==> config.mk <==
export PLATFORM = ihp-sg13g2
export DESIGN_NAME = serial_frame_scheduler
export DESIGN_NICKNAME = d
export VERILOG_FILES = /design/src/rtl/sfs_pkg.sv /design/src/rtl/sfs_rr_arbiter.sv /design/src/rtl/serial_frame_scheduler.sv
export SDC_FILE = /design/constraint.sdc
export NUM_CORES = 1
export LEC_CHECK = 0
export ABC_AREA = 1
export BUFFER_PORTS_ARGS = -buffer_cell sg13g2_buf_4
export CORE_MARGIN = 20
export CORE_UTILIZATION = 55
export CTS_CLUSTER_DIAMETER = 40
export CTS_CLUSTER_SIZE = 4
export DETAILED_ROUTE_END_ITERATION = 8
export PLACE_DENSITY = 0.8
export SYNTH_ARGS = -nofsm -noshare
export SYNTH_HDL_FRONTEND = slang
export SYNTH_SLANG_ARGS = --single-unit
==> constraint.sdc <==
create_clock -name clk -period 1.3 [get_ports clk]
set_input_delay 0 -clock clk [delete_from_list [all_inputs] [get_ports clk]]
set_output_delay 0 -clock clk [all_outputs]
set_load 0.1 [all_outputs]
==> src/rtl/sfs_pkg.sv <==
// Shared state encoding and constants for serial_frame_scheduler.
package sfs_pkg;

   typedef enum logic [2:0] {
      S_IDLE,
      S_ARB,
      S_SEND,
      S_GAP,
      S_ERR_HOLD
   } sfs_state_e;

   localparam int FRAME_BITS      = 101;
   localparam int DEF_NREQ        = 4;
   localparam int DEF_GAP_CYC     = 4;
   localparam int DEF_TIMEOUT_CYC = 128;
   localparam int GAP_CNT_W       = 4;

endpackage

==> src/rtl/sfs_rr_arbiter.sv <==
// Round-robin selector: combinational pick starting at r_ptr, pointer advances
// past the winner whenever the pick is taken.
module sfs_rr_arbiter
   import sfs_pkg::*;
#(
   parameter int NREQ = DEF_NREQ
) (
   input  logic            clk,
   input  logic            rst,
   input  logic [NREQ-1:0] i_req,
   input  logic            i_take,
   output logic [NREQ-1:0] o_gnt,
   output logic            o_any
);

   localparam int PW = $clog2(NREQ);

   logic [PW-1:0] r_ptr;
   logic [PW-1:0] w_win;
   logic [PW:0]   w_pos;

   always_comb begin
      o_gnt = '0;
      o_any = 1'b0;
      w_win = '0;
      w_pos = '0;
      for (int k = 0; k < NREQ; k++) begin
         w_pos = {1'b0, r_ptr} + (PW+1)'(k);
         if (w_pos >= (PW+1)'(NREQ)) w_pos = w_pos - (PW+1)'(NREQ);
         if (!o_any && i_req[w_pos[PW-1:0]]) begin
            o_any                 = 1'b1;
            w_win                 = w_pos[PW-1:0];
            o_gnt[w_pos[PW-1:0]]  = 1'b1;
         end
      end
   end

   always_ff @(posedge clk or posedge rst) begin
      if (rst)
         r_ptr <= '0;
      else if (i_take)
         r_ptr <= (w_win == PW'(NREQ - 1)) ? '0 : w_win + 1'b1;
   end

endmodule

==> src/rtl/serial_frame_scheduler.sv <==
// Grants one requester at a time a 101-bit frame on the serial transmitter.
// Define SFS_TIMEOUT_EN to add the SEND watchdog (sticky err, ERR_HOLD recovery).
module serial_frame_scheduler
   import sfs_pkg::*;
#(
   parameter int NREQ        = DEF_NREQ,
   parameter int GAP_CYC     = DEF_GAP_CYC,
   parameter int TIMEOUT_CYC = DEF_TIMEOUT_CYC
) (
   input  logic            clk,
   input  logic            rst,
   input  logic [NREQ-1:0] req,
   input  logic [NREQ-1:0] pol_sel,
   input  logic [NREQ-1:0] st_sel,
   output logic [NREQ-1:0] grant,
   output logic [NREQ-1:0] done,
   output logic            tx_start,
   output logic            tx_polarity,
   output logic            tx_state,
   input  logic            tx_eoc,
   output logic            busy,
   output logic            err
);

   if (NREQ < 2 || NREQ > 8) begin : g_bad_nreq
      $error("serial_frame_scheduler: NREQ must be 2..8");
   end
   if (GAP_CYC < 1 || GAP_CYC > 15) begin : g_bad_gap
      $error("serial_frame_scheduler: GAP_CYC must be 1..15");
   end
   if (TIMEOUT_CYC <= FRAME_BITS) begin : g_bad_timeout
      $error("serial_frame_scheduler: TIMEOUT_CYC must exceed the frame length");
   end

   sfs_state_e           r_state, w_next;
   logic [NREQ-1:0]      r_grant, r_done, w_arb_gnt;
   logic                 w_arb_any, w_arb_take;
   logic                 r_pol, r_st;
   logic [GAP_CNT_W-1:0] r_gap_cnt;
   logic                 w_gap_done, w_to_hit;

   sfs_rr_arbiter #(.NREQ(NREQ)) u_arb (
      .clk    (clk),
      .rst    (rst),
      .i_req  (req),
      .i_take (w_arb_take),
      .o_gnt  (w_arb_gnt),
      .o_any  (w_arb_any)
   );

   assign w_arb_take = (r_state == S_ARB) && w_arb_any;
   // Gap ends only once the minimum spacing is met and the transmitter has released eoc.
   assign w_gap_done = (r_gap_cnt == GAP_CNT_W'(GAP_CYC - 1)) && !tx_eoc;

`ifdef SFS_TIMEOUT_EN
   localparam int TO_W = $clog2(TIMEOUT_CYC);
   logic [TO_W-1:0] r_to_cnt;
   logic            r_err;

   assign w_to_hit = (r_to_cnt == TO_W'(TIMEOUT_CYC - 1));

   always_ff @(posedge clk or posedge rst) begin
      if (rst) begin
         r_to_cnt <= '0;
         r_err    <= 1'b0;
      end else begin
         r_to_cnt <= (r_state == S_SEND) ? r_to_cnt + 1'b1 : '0;
         if (r_state == S_SEND && !tx_eoc && w_to_hit) r_err <= 1'b1;
      end
   end

   assign err = r_err;
`else
   assign w_to_hit = 1'b0;
   assign err      = 1'b0;
`endif

   always_comb begin
      w_next = r_state;
      case (r_state)
         S_IDLE:     if (|req) w_next = S_ARB;
         S_ARB:      w_next = w_arb_any ? S_SEND : S_IDLE;
         S_SEND: begin
            if (tx_eoc)        w_next = S_GAP;
            else if (w_to_hit) w_next = S_ERR_HOLD;
         end
         S_GAP,
         S_ERR_HOLD: if (w_gap_done) w_next = S_IDLE;
         default:    w_next = S_IDLE;
      endcase
   end

   always_ff @(posedge clk or posedge rst) begin
      if (rst) begin
         r_state   <= S_IDLE;
         r_grant   <= '0;
         r_done    <= '0;
         r_pol     <= 1'b0;
         r_st      <= 1'b0;
         r_gap_cnt <= '0;
      end else begin
         r_state <= w_next;
         r_done  <= '0;
         case (r_state)
            S_ARB: if (w_arb_any) begin
               r_grant <= w_arb_gnt;
               r_pol   <= |(pol_sel & w_arb_gnt);
               r_st    <= |(st_sel & w_arb_gnt);
            end
            S_SEND: begin
               if (tx_eoc) begin
                  r_done  <= r_grant;
                  r_grant <= '0;
               end else if (w_to_hit) begin
                  r_grant <= '0;
               end
            end
            default: ;
         endcase
         if (r_state == S_GAP || r_state == S_ERR_HOLD) begin
            if (r_gap_cnt != GAP_CNT_W'(GAP_CYC - 1)) r_gap_cnt <= r_gap_cnt + 1'b1;
         end else begin
            r_gap_cnt <= '0;
         end
      end
   end

   assign grant       = r_grant;
   assign done        = r_done;
   assign tx_start    = (r_state == S_SEND);
   assign tx_polarity = r_pol;
   assign tx_state    = r_st;
   assign busy        = (r_state != S_IDLE);

endmodule

==> results of run 1 <==
[tightest hold or removal path, delay by kind of cell]
| kind | cells | cell delay [ns] |
|---|---|---|
| buffers and inverters | 2 | 0.10 |
| and+or+nand+nor | 2 | 0.10 |
| AOI/OAI and AO/OA | 1 | 0.05 |
[cell usage in the layout, fill, tap and decap left out, drive strengths merged]
cell and instances:
a21oi 7, buf 48, dfrbpq 18, inv 31
nand2 43, nand2b 3, nand3 6, nand3b 2
nand4 2, nor2 32, nor2b 5, nor3 12
nor4 1, o21ai 7, tielo 1, xnor2 2
xor2 1
[state kept, by name, summed over array words and instances, names as in the netlist]
register and cells:
done 4, grant 4, r_gap_cnt 4, r_state 2, u_arb.r_ptr 2, tx_polarity 1, tx_state 1
[power groups by stage]
stage	Sequential, mW	Clock (mW)	Combinational [mW]
after floorplan	1.34	0	1.32
after global placement	1.08	0	1.83
after detailed placement	1.09	0	1.86
after CTS	1.08	0.205	1.87
after global routing	1.09	0.228	2.22
final	1.08	0.205	2.05
[per-stage QoR]
| stage | total power [mW] | instance area (µm²) | setup slack, ns | hold slack [ns] |
|---|---|---|---|---|
| 4_1_cts | 3.15 | 2750 | 0.00389 | 0.0908 |
| 5_1_grt | 3.54 | 2880 | -0.118 | 0.0844 |
| 6_report | 3.33 | 2880 | -0.0117 | 0.0791 |
| 2_1_floorplan | 2.66 | 2380 | 0.113 | 0.189 |
| 3_3_place_gp | 2.91 | 2690 | 0.0845 | 0.270 |
| 3_5_place_dp | 2.95 | 2690 | 0.0237 | 0.287 |
[cells by family after synthesis]
group	Yosys count	share of synthesized area
compound gates	14	0.0581
xor+xnor	3	0.0183
buf+inv	34	0.127
flops	18	0.372
other cells	1	0.00306
simple gates	106	0.422
[final timing paths]
path | end | slack, ns | cells past startpoint
worst max register to register | tx_polarity | -0.01 | 12
min in group asynchronous | r_gap_cnt[1] | 0.14 | 2
worst min register to register | done[1] | 0.30 | 2
worst max-delay path | tx_polarity | -0.01 | 12
worst min-delay path | tx_polarity | 0.08 | 5
max in group asynchronous | done[0] | 0.85 | 3
[metal layers]
metal   part of all wire  track usage  wire (µm)
Metal4             0.010            0         46
Metal5                 0            0          0
Metal2              0.56        0.152       2480
Metal3              0.43       0.0893       1940
[cell type report]
type | count | share of cell area
sequential | 18 | 0.307
timing repair buffer | 43 | 0.187
clock buffer | 5 | 0.0157
multi-input combinational | 123 | 0.424
clock inverter | 2 | 0.00378
tie | 1 | 0.00252
inverter | 29 | 0.0598
[what timing repair did]
item,in CTS,in global routing
endpoints found under the setup margin,0,7
setup buffers,0,10
resized for setup,0,12
endpoints found under the hold margin,0,0
==> impl_metrics.env, run 1 <==
export IMPL_rsz0062_at_grt="true"
export IMPL_wl_per_cell_um=20.2
export IMPL_combPwrFrac=0.615
export IMPL_worstSetupStartpointType="register"
export IMPL_final_instance_count_excl_fill=221
export IMPL_path_class="register to register"
export IMPL_multi_input_area_um2=1220
export IMPL_htree_levels=2
export IMPL_dieWidth_um=106
export IMPL_portBuffers=26
export IMPL_synth_commonest_cells="inv_1, nor2_1, nand2_1"
export IMPL_dp_cells=204
export IMPL_grt_pass1_vias=1209
export IMPL_path_cells="buf_8, xnor2_1, nand2_1, nand2_2, buf_2, nor3_1, nor2b_1, nand2_2, nand2_2, nand2_2, nor2_2, a21oi_2"
export IMPL_fp_row_count=16
export IMPL_clockBufferDepth=2
export IMPL_synth_most_common_cell="inv_1"
export IMPL_period_minus_slack_ns=1.31
export IMPL_fin_util=0.730
export IMPL_worst_slack_ns=-0.0117
export IMPL_drcViolationCount=0
export IMPL_cts_hold_buffers=0
export IMPL_vias_per_cell=5.51
export IMPL_die_h_um=106
export IMPL_wirelength_um=4460
export IMPL_drt_iter0_markers=53
export IMPL_ys_top_cells_by_area="dfrbpq_1, nand2_2, nor2_1"
export IMPL_register_area_um2=884
export IMPL_critical_path_top_delay_family="simple AND/OR/NAND/NOR gates"
export IMPL_critPathLaunch="u_arb.r_ptr[0]"
export IMPL_grt_overflow_total=0
export IMPL_syn_inst=176
export IMPL_clock_sinks=18
export IMPL_worstMarginPinSlew_ns=0.234
export IMPL_max_cap_violations=0
export IMPL_start_util=0.601
export IMPL_violations="negative setup slack"
export IMPL_track_usage=0.0582
export IMPL_worst_r2r_startpoint="u_arb.r_ptr[0]"
export IMPL_setup_viol=3
export IMPL_yosys_most_used_dff="dfrbpq_1"
export IMPL_p_int_mw=1.78
export IMPL_hold_class="input pin to register"
export IMPL_ys_ff_latch=18
export IMPL_cellLeakagePower_nw=83.6
export IMPL_cts_root_buf="buf_2"
export IMPL_p_sw_frac=0.465
export IMPL_drtAntennaViolNets=0
export IMPL_ys_seq_area_frac=0.372
export IMPL_netSwitchingPower_mw=1.55
export IMPL_fillers=204
export IMPL_slowest_stage="dfrbpq_2"
export IMPL_first_pass_iters=4
export IMPL_crit_fanout=7
export IMPL_antenna_diode_count=0
export IMPL_io_pins=28
export IMPL_nNetsFinal=236
export IMPL_cts_clk_slew_worst_paths_ns=0.06
export IMPL_core_area_um2=3950
export IMPL_synth_top_area_share=0.372
export IMPL_ys_warn_count=1
export IMPL_cp_end_kind="register"
export IMPL_synth_nets=191
export IMPL_pwr_share_seq=0.323
export IMPL_max_slew_margin=0.907
export IMPL_power_density_nw_per_um2=1160
export IMPL_tritoncts="built"
export IMPL_place_congestion=0.534
export IMPL_cp_slowest_stage_delay_ns=0.21
export IMPL_required_ns=1.37
export IMPL_clkPwrFrac=0.062
export IMPL_grt_max_degree=9
export IMPL_grt_first_pass_wirelength_um=7170
export IMPL_crit_top_cell="nand2_2"
export IMPL_worst_clock_skew_ns=0.00718
export IMPL_max_vdd_ir_drop_mv=15.8
export IMPL_arrival_ns=1.38
export IMPL_synth_cell_types=26
export IMPL_syn_area_um2=2370
export IMPL_path_buf_inv=2
export IMPL_outcome="complete, but fails checks"
export IMPL_fin_crit_sh=1.01
export IMPL_finalHoldViolations=0
export IMPL_clk_latency_ns=0.19
export IMPL_slew_violations=0
export IMPL_dp_hpwl_um=3550
export IMPL_hp_start="pol_sel[2]"
export IMPL_route_vias_total=1217
export IMPL_die_area_um2=11200
export IMPL_tns_ns=-0.0219
export IMPL_drive_gt1_frac=0.412
export IMPL_area_growth_pct=21.4
export IMPL_fmax_mhz=762
export IMPL_yosys_area_top_type="dfrbpq_1"
export IMPL_avgSynthCellArea_um2=13.5
export IMPL_n_tap_cell=0
export IMPL_numCtsBuffers=5
export IMPL_antenna_found_initial=0
export IMPL_drv_fanout=0
Note: power is estimated with default switching activity, not from simulation.
==> inputs of run 2 (changes only) <==
--- a/config.mk
+++ b/config.mk
@@ -12,7 +12,7 @@
 export CTS_CLUSTER_DIAMETER = 40
 export CTS_CLUSTER_SIZE = 4
 export DETAILED_ROUTE_END_ITERATION = 8
-export PLACE_DENSITY = 0.8
+export PLACE_DENSITY = 0.79
 export SYNTH_ARGS = -nofsm -noshare
 export SYNTH_HDL_FRONTEND = slang
 export SYNTH_SLANG_ARGS = --single-unit
==> impl_metrics.env, run 2 (synthesis gave the netlist of run 1 again) <==
export IMPL_die_h_um=106
export IMPL_htree_levels=2
export IMPL_worstMarginPinSlew_ns=0.217
export IMPL_antenna_diode_count=0
export IMPL_clock_sinks=18
export IMPL_clk_latency_ns=0.19
export IMPL_whs_path_depth=4
export IMPL_worstRegToRegCells=15
export IMPL_drive_gt1_frac=0.404
export IMPL_wirelength_um=4400
export IMPL_dp_hpwl_um=3440
export IMPL_required_ns=1.36
export IMPL_cts_root_buf="buf_2"
export IMPL_path_cells="buf_8, inv_8, nand2_2, nand2_2, nand2_2, inv_1, nor2_2, nand3_1, nand2_1, nand2_1, nand2_2, nand2_1, nand2_1, nor2_2, a21oi_2"
export IMPL_cp_slowest_stage_delay_ns=0.21
export IMPL_drv_fanout=0
export IMPL_tritoncts="built"
export IMPL_cts_hold_buffers=0
export IMPL_area_growth_pct=20.1
export IMPL_worst_clock_skew_ns=0.00393
export IMPL_slew_violations=0
export IMPL_max_vdd_ir_drop_mv=34.8
export IMPL_io_pins=28
export IMPL_arrival_ns=1.36
export IMPL_critical_path_top_delay_family="simple AND/OR/NAND/NOR gates"
export IMPL_drtAntennaViolNets=0
export IMPL_fp_row_count=16
export IMPL_drcViolationCount=0
export IMPL_cp_end_kind="register"
export IMPL_n_tap_cell=0
export IMPL_layout_common_cells="inv_1, buf_4, nand2_2"
export IMPL_track_usage=0.0571
export IMPL_portBuffers=26
export IMPL_path_class="register to register"
export IMPL_rsz0062_at_grt="true"
export IMPL_crit_fanout=8
export IMPL_hold_class="input pin to register"
export IMPL_tns_ns=0
export IMPL_dieWidth_um=106
export IMPL_numCtsBuffers=5
export IMPL_grt_overflow_total=0
export IMPL_vias_per_cell=5.51
export IMPL_fin_crit_sh=0.996
export IMPL_outcome="finished clean"
export IMPL_slowest_stage="dfrbpq_2"
export IMPL_wl_per_cell_um=20.2
export IMPL_max_cap_violations=0
export IMPL_grt_pass1_vias=1216
export IMPL_fmax_mhz=773
export IMPL_hold_ws_ns=0.0866
export IMPL_core_area_um2=3950
export IMPL_cts_clk_slew_worst_paths_ns=0.06
export IMPL_start_util=0.601
export IMPL_power_density_nw_per_um2=1150
export IMPL_die_area_um2=11200
export IMPL_drt_iter0_markers=55
export IMPL_route_vias_total=1201
export IMPL_worstSetupStartpointType="register"
export IMPL_grt_first_pass_wirelength_um=7000
export IMPL_first_pass_iters=4
export IMPL_max_slew_margin=0.913
export IMPL_cellLeakagePower_nw=84.4
export IMPL_period_minus_slack_ns=1.29
export IMPL_setup_viol=0
export IMPL_antenna_found_initial=0
export IMPL_place_congestion=0.543
export IMPL_final_common_cell="inv_1"
export IMPL_path_buf_inv=3
export IMPL_grt_max_degree=9
export IMPL_clockBufferDepth=2
export IMPL_worstSetupPathDepth=15
export IMPL_nNetsFinal=233
export IMPL_finalHoldViolations=0
-- run 2: changes by cell type in the layout (fill, tap and decap cells not counted) --
cell and change:
nand2_1 +2, nor3_2 +2, nand2_2 -2, nor2_1 +1, buf_2 -2, nor2_2 -1
buf_8 -1, nor3_1 -2, buf_4 +1, buf_1 -1
-- run 2: where the power goes --
part / internal [mW] / total (mW) / switching (mW)
Combinational: 0.676 / 2.01 / 1.34
Clock: 0.0809 / 0.198 / 0.117
Sequential: 0.996 / 1.08 / 0.0818
-- run 2: layout make-up --
cell class	count	area (µm²)
multi-input combinational	123	1230
inverter	29	172
fill	206	1100
sequential	18	884
clock buffer	5	45.4
clock inverter	2	10.9
timing repair buffer	40	504
tie	1	7.26
-- run 2: timing repair --
item,4_1_cts,5_1_grt
setup buffers,0,7
endpoints found under the setup margin,0,6
gates resized for setup,0,12
-- run 2: worst paths after layout --
path,slack (ns),startpoint,endpoint
worst min register to register,0.29,r_gap_cnt[3],r_gap_cnt[3]
max in group asynchronous,0.91,rst,r_gap_cnt[2]
worst max register to register,0.006,u_arb.r_ptr[0],tx_polarity
worst min-delay path,0.09,tx_eoc,r_state[1]
worst max-delay path,0.006,u_arb.r_ptr[0],tx_polarity
min in group asynchronous,0.10,rst,grant[0]
-- run 2: worst register-to-register path, delay by kind of cell (launching register included) --
kind                   cells  stage delay [ns]
flip-flops                 1             0.21
AO/OA/AOI/OAI              1             0.08
AND/OR/NAND/NOR           11             0.69
buffers and inverters      3             0.19
-- run 2: per-stage QoR --
stage	util	total power, mW	area (µm²)	instances	worst slack, ns
detailed placement	0.682	2.94	2690	204	0.0474
floorplan	-	2.66	2380	176	0.113
CTS	0.696	3.14	2750	211	0.0352
finish	0.722	3.29	2850	218	0.00585
global placement	0.682	2.91	2690	204	0.0740
global route	0.722	3.50	2850	218	-0.104
-- run 2: routing by layer --
metal / share of wire / vias to the layer above / wire length, µm / global-route usage
Metal1: - / 636 / - / -
Metal4: 0.019 / 0 / 84 / 0
Metal2: 0.57 / 540 / 2490 / 0.153
Metal5: 0 / - / 0 / 0
Metal3: 0.41 / 25 / 1820 / 0.0850
==> inputs of run 3 (changes only) <==
--- a/config.mk
+++ b/config.mk
@@ -6,13 +6,14 @@
 export NUM_CORES = 1
 export LEC_CHECK = 0
 export ABC_AREA = 1
-export BUFFER_PORTS_ARGS = -buffer_cell sg13g2_buf_4
 export CORE_MARGIN = 20
 export CORE_UTILIZATION = 55
 export CTS_CLUSTER_DIAMETER = 40
 export CTS_CLUSTER_SIZE = 4
 export DETAILED_ROUTE_END_ITERATION = 8
-export PLACE_DENSITY = 0.79
+export DONT_BUFFER_PORTS = 1
+export PLACE_DENSITY = 0.71
 export SYNTH_ARGS = -nofsm -noshare
 export SYNTH_HDL_FRONTEND = slang
+export SYNTH_HIERARCHICAL = 1
 export SYNTH_SLANG_ARGS = --single-unit
==> impl_metrics.env, run 3 <==
export IMPL_synth_cell_types=23
export IMPL_numCtsBuffers=5
export IMPL_syn_inst=181
export IMPL_p_int_mw=1.72
export IMPL_grt_max_degree=9
export IMPL_drtAntennaViolNets=0
export IMPL_worstSetupStartpointType="register"
export IMPL_first_pass_iters=4
export IMPL_dp_hpwl_um=3450
export IMPL_clkPwrFrac=0.063
export IMPL_netSwitchingPower_mw=1.41
export IMPL_synth_top_area_share=0.401
export IMPL_grt_pass1_vias=1209
export IMPL_final_common_cell="nand2_1"
export IMPL_crit_fanout=6
export IMPL_wl_metal2_um=2030
export IMPL_yosys_most_used_dff="dfrbpq_1"
export IMPL_grt_overflow_total=0
export IMPL_htree_levels=2
export IMPL_fin_crit_sh=1.05
export IMPL_drt_iter0_markers=56
export IMPL_wl_metal4_um=84
export IMPL_wirelength_um=4210
export IMPL_clockBufferDepth=2
export IMPL_pwr_share_seq=0.352
export IMPL_ys_top_cells_by_area="dfrbpq_1, nand2_1, inv_1"
export IMPL_route_vias_total=1210
export IMPL_vias_per_cell=5.24
export IMPL_die_area_um2=10700
export IMPL_dp_cells=214
export IMPL_io_pins=28
export IMPL_p_sw_frac=0.451
export IMPL_ys_ff_latch=18
export IMPL_max_slew_margin=0.831
export IMPL_fin_util=0.689
export IMPL_syn_area_um2=2200
export IMPL_synth_nets=196
export IMPL_cts_root_buf="buf_2"
export IMPL_core_area_um2=3800
export IMPL_cellLeakagePower_nw=86.7
export IMPL_max_vdd_ir_drop_mv=16.8
export IMPL_synth_commonest_cells="nand2_1, inv_1, dfrbpq_1, nor2_1, o21ai_1"
export IMPL_layout_common_cells="nand2_1, buf_1, inv_1"
export IMPL_antenna_diode_count=0
export IMPL_fmax_mhz=730
export IMPL_antenna_found_initial=0
export IMPL_fp_row_count=16
export IMPL_combPwrFrac=0.585
export IMPL_drcViolationCount=0
export IMPL_worstMarginPinSlew_ns=0.424
export IMPL_n_tap_cell=0
export IMPL_metal3RoutedLength_um=2090
export IMPL_synth_most_common_cell="nand2_1"
export IMPL_arrival_ns=1.43
export IMPL_worst_clock_skew_ns=0.00627
export IMPL_period_minus_slack_ns=1.37
export IMPL_rsz0062_at_grt="true"
export IMPL_ys_warn_count=4
export IMPL_portBuffers=0
export IMPL_final_instance_count_excl_fill=231
export IMPL_yosys_area_top_type="dfrbpq_1"
export IMPL_area_growth_pct=19.2
export IMPL_violations="negative setup slack"
export IMPL_drive_gt1_frac=0.186
export IMPL_cp_end_kind="register"
export IMPL_cts_clk_slew_worst_paths_ns=0.06
export IMPL_setup_viol=4
export IMPL_finalHoldViolations=0
export IMPL_wl_per_cell_um=18.2
export IMPL_drv_fanout=0
export IMPL_slew_violations=0
export IMPL_clk_latency_ns=0.18
export IMPL_hold_class="input pin to register"
export IMPL_nNetsFinal=246
export IMPL_tns_ns=-0.171
export IMPL_worst_slack_ns=-0.0695
export IMPL_tritoncts="built"
export IMPL_max_cap_violations=0
export IMPL_start_util=0.578
export IMPL_power_density_nw_per_um2=1200
export IMPL_required_ns=1.36
export IMPL_track_usage=0.0588
export IMPL_path_class="register to register"
export IMPL_grt_first_pass_wirelength_um=6970
export IMPL_outcome="complete, but fails checks"
export IMPL_clock_sinks=18
export IMPL_top_layer="Metal4"
export IMPL_avgSynthCellArea_um2=12.1
export IMPL_dieWidth_um=103
export IMPL_place_congestion=0.566
export IMPL_ys_seq_area_frac=0.401
export IMPL_fillers=196
export IMPL_die_h_um=103
## run 3: layout make-up
type	instances	area, µm²	share of cell area
multi-input combinational	125	1090	0.416
inverter	34	203	0.0776
sequential	18	885	0.338
timing repair buffer	46	377	0.144
clock buffer	5	45.4	0.0173
clock inverter	2	10.9	0.00416
tie	1	7.26	0.00277
## run 3: logic make-up (layout without fill, tap and decap cells)
kind of cell / count (synthesis) / count (layout) / share of synthesized area
AND/OR/NAND/NOR: 105 / 105 / 0.385
buffers and inverters: 37 / 87 / 0.125
AO/OA/AOI/OAI: 19 / 19 / 0.0793
flip-flops: 18 / 18 / 0.401
other: 1 / 1 / 0.00330
XOR/XNOR: 1 / 1 / 0.00661
## run 3: final timing paths
check	depth (start not counted)	slack, ns	start	to
max in group asynchronous	3	0.57	rst	r_gap_cnt[3]
worst min register to register	2	0.29	tx_state	tx_state
worst max register to register	11	-0.07	u_arb/r_ptr[0]	tx_polarity
worst min-delay path	4	0.02	pol_sel[3]	tx_polarity
min in group asynchronous	2	0.42	rst	u_arb/r_ptr[1]
worst max-delay path	11	-0.07	u_arb/r_ptr[0]	tx_polarity
## run 3: power groups by stage
stage,combinational [mW],sequential [mW],clock [mW]
final,1.83,1.10,0.197
after detailed placement,1.63,1.11,0
after global placement,1.60,1.11,0
after CTS,1.68,1.10,0.203
after floorplan,1.02,1.32,0
after global routing,2.02,1.11,0.229
## run 3: timing repair
item | 4_1_cts | 5_1_grt
resized for setup | 4 | 18
setup buffers | 3 | 5
hold buffers | 2 | 0
cloned | 0 | 0
pin swaps | 1 | 12
endpoints found under the setup margin | 8 | 9
endpoints found under the hold margin | 8 | 0
## run 3: layer usage
| layer | vias up | global-route usage |
|---|---|---|
| Metal4 | 0 | 0 |
| Metal5 | - | 0 |
| Metal3 | 22 | 0.102 |
| Metal1 | 661 | - |
| Metal2 | 527 | 0.137 |
## run 3: critical path: stages, from the launching register on
cell and delay (ns):
dfrbpq_2 0.23, buf_8 0.09, xnor2_1 0.13, nand2_1 0.07, nand2_2 0.08, nor3_2 0.12, o21ai_1 0.09, o21ai_1 0.18
nand2_1 0.09, o21ai_1 0.06, nor3_1 0.05, a21oi_1 0.06
## run 3: through the flow
step                setup WS (ns)  power (mW)  area, µm²  hold slack [ns]
floorplan                  0.0425        2.34       2200            0.145
global placement          -0.0270        2.70       2410            0.165
detailed placement        -0.0979        2.74       2410            0.159
CTS                       -0.0424        2.98       2530          0.00964
global route               -0.174        3.36       2620           0.0189
finish                    -0.0695        3.13       2620           0.0160
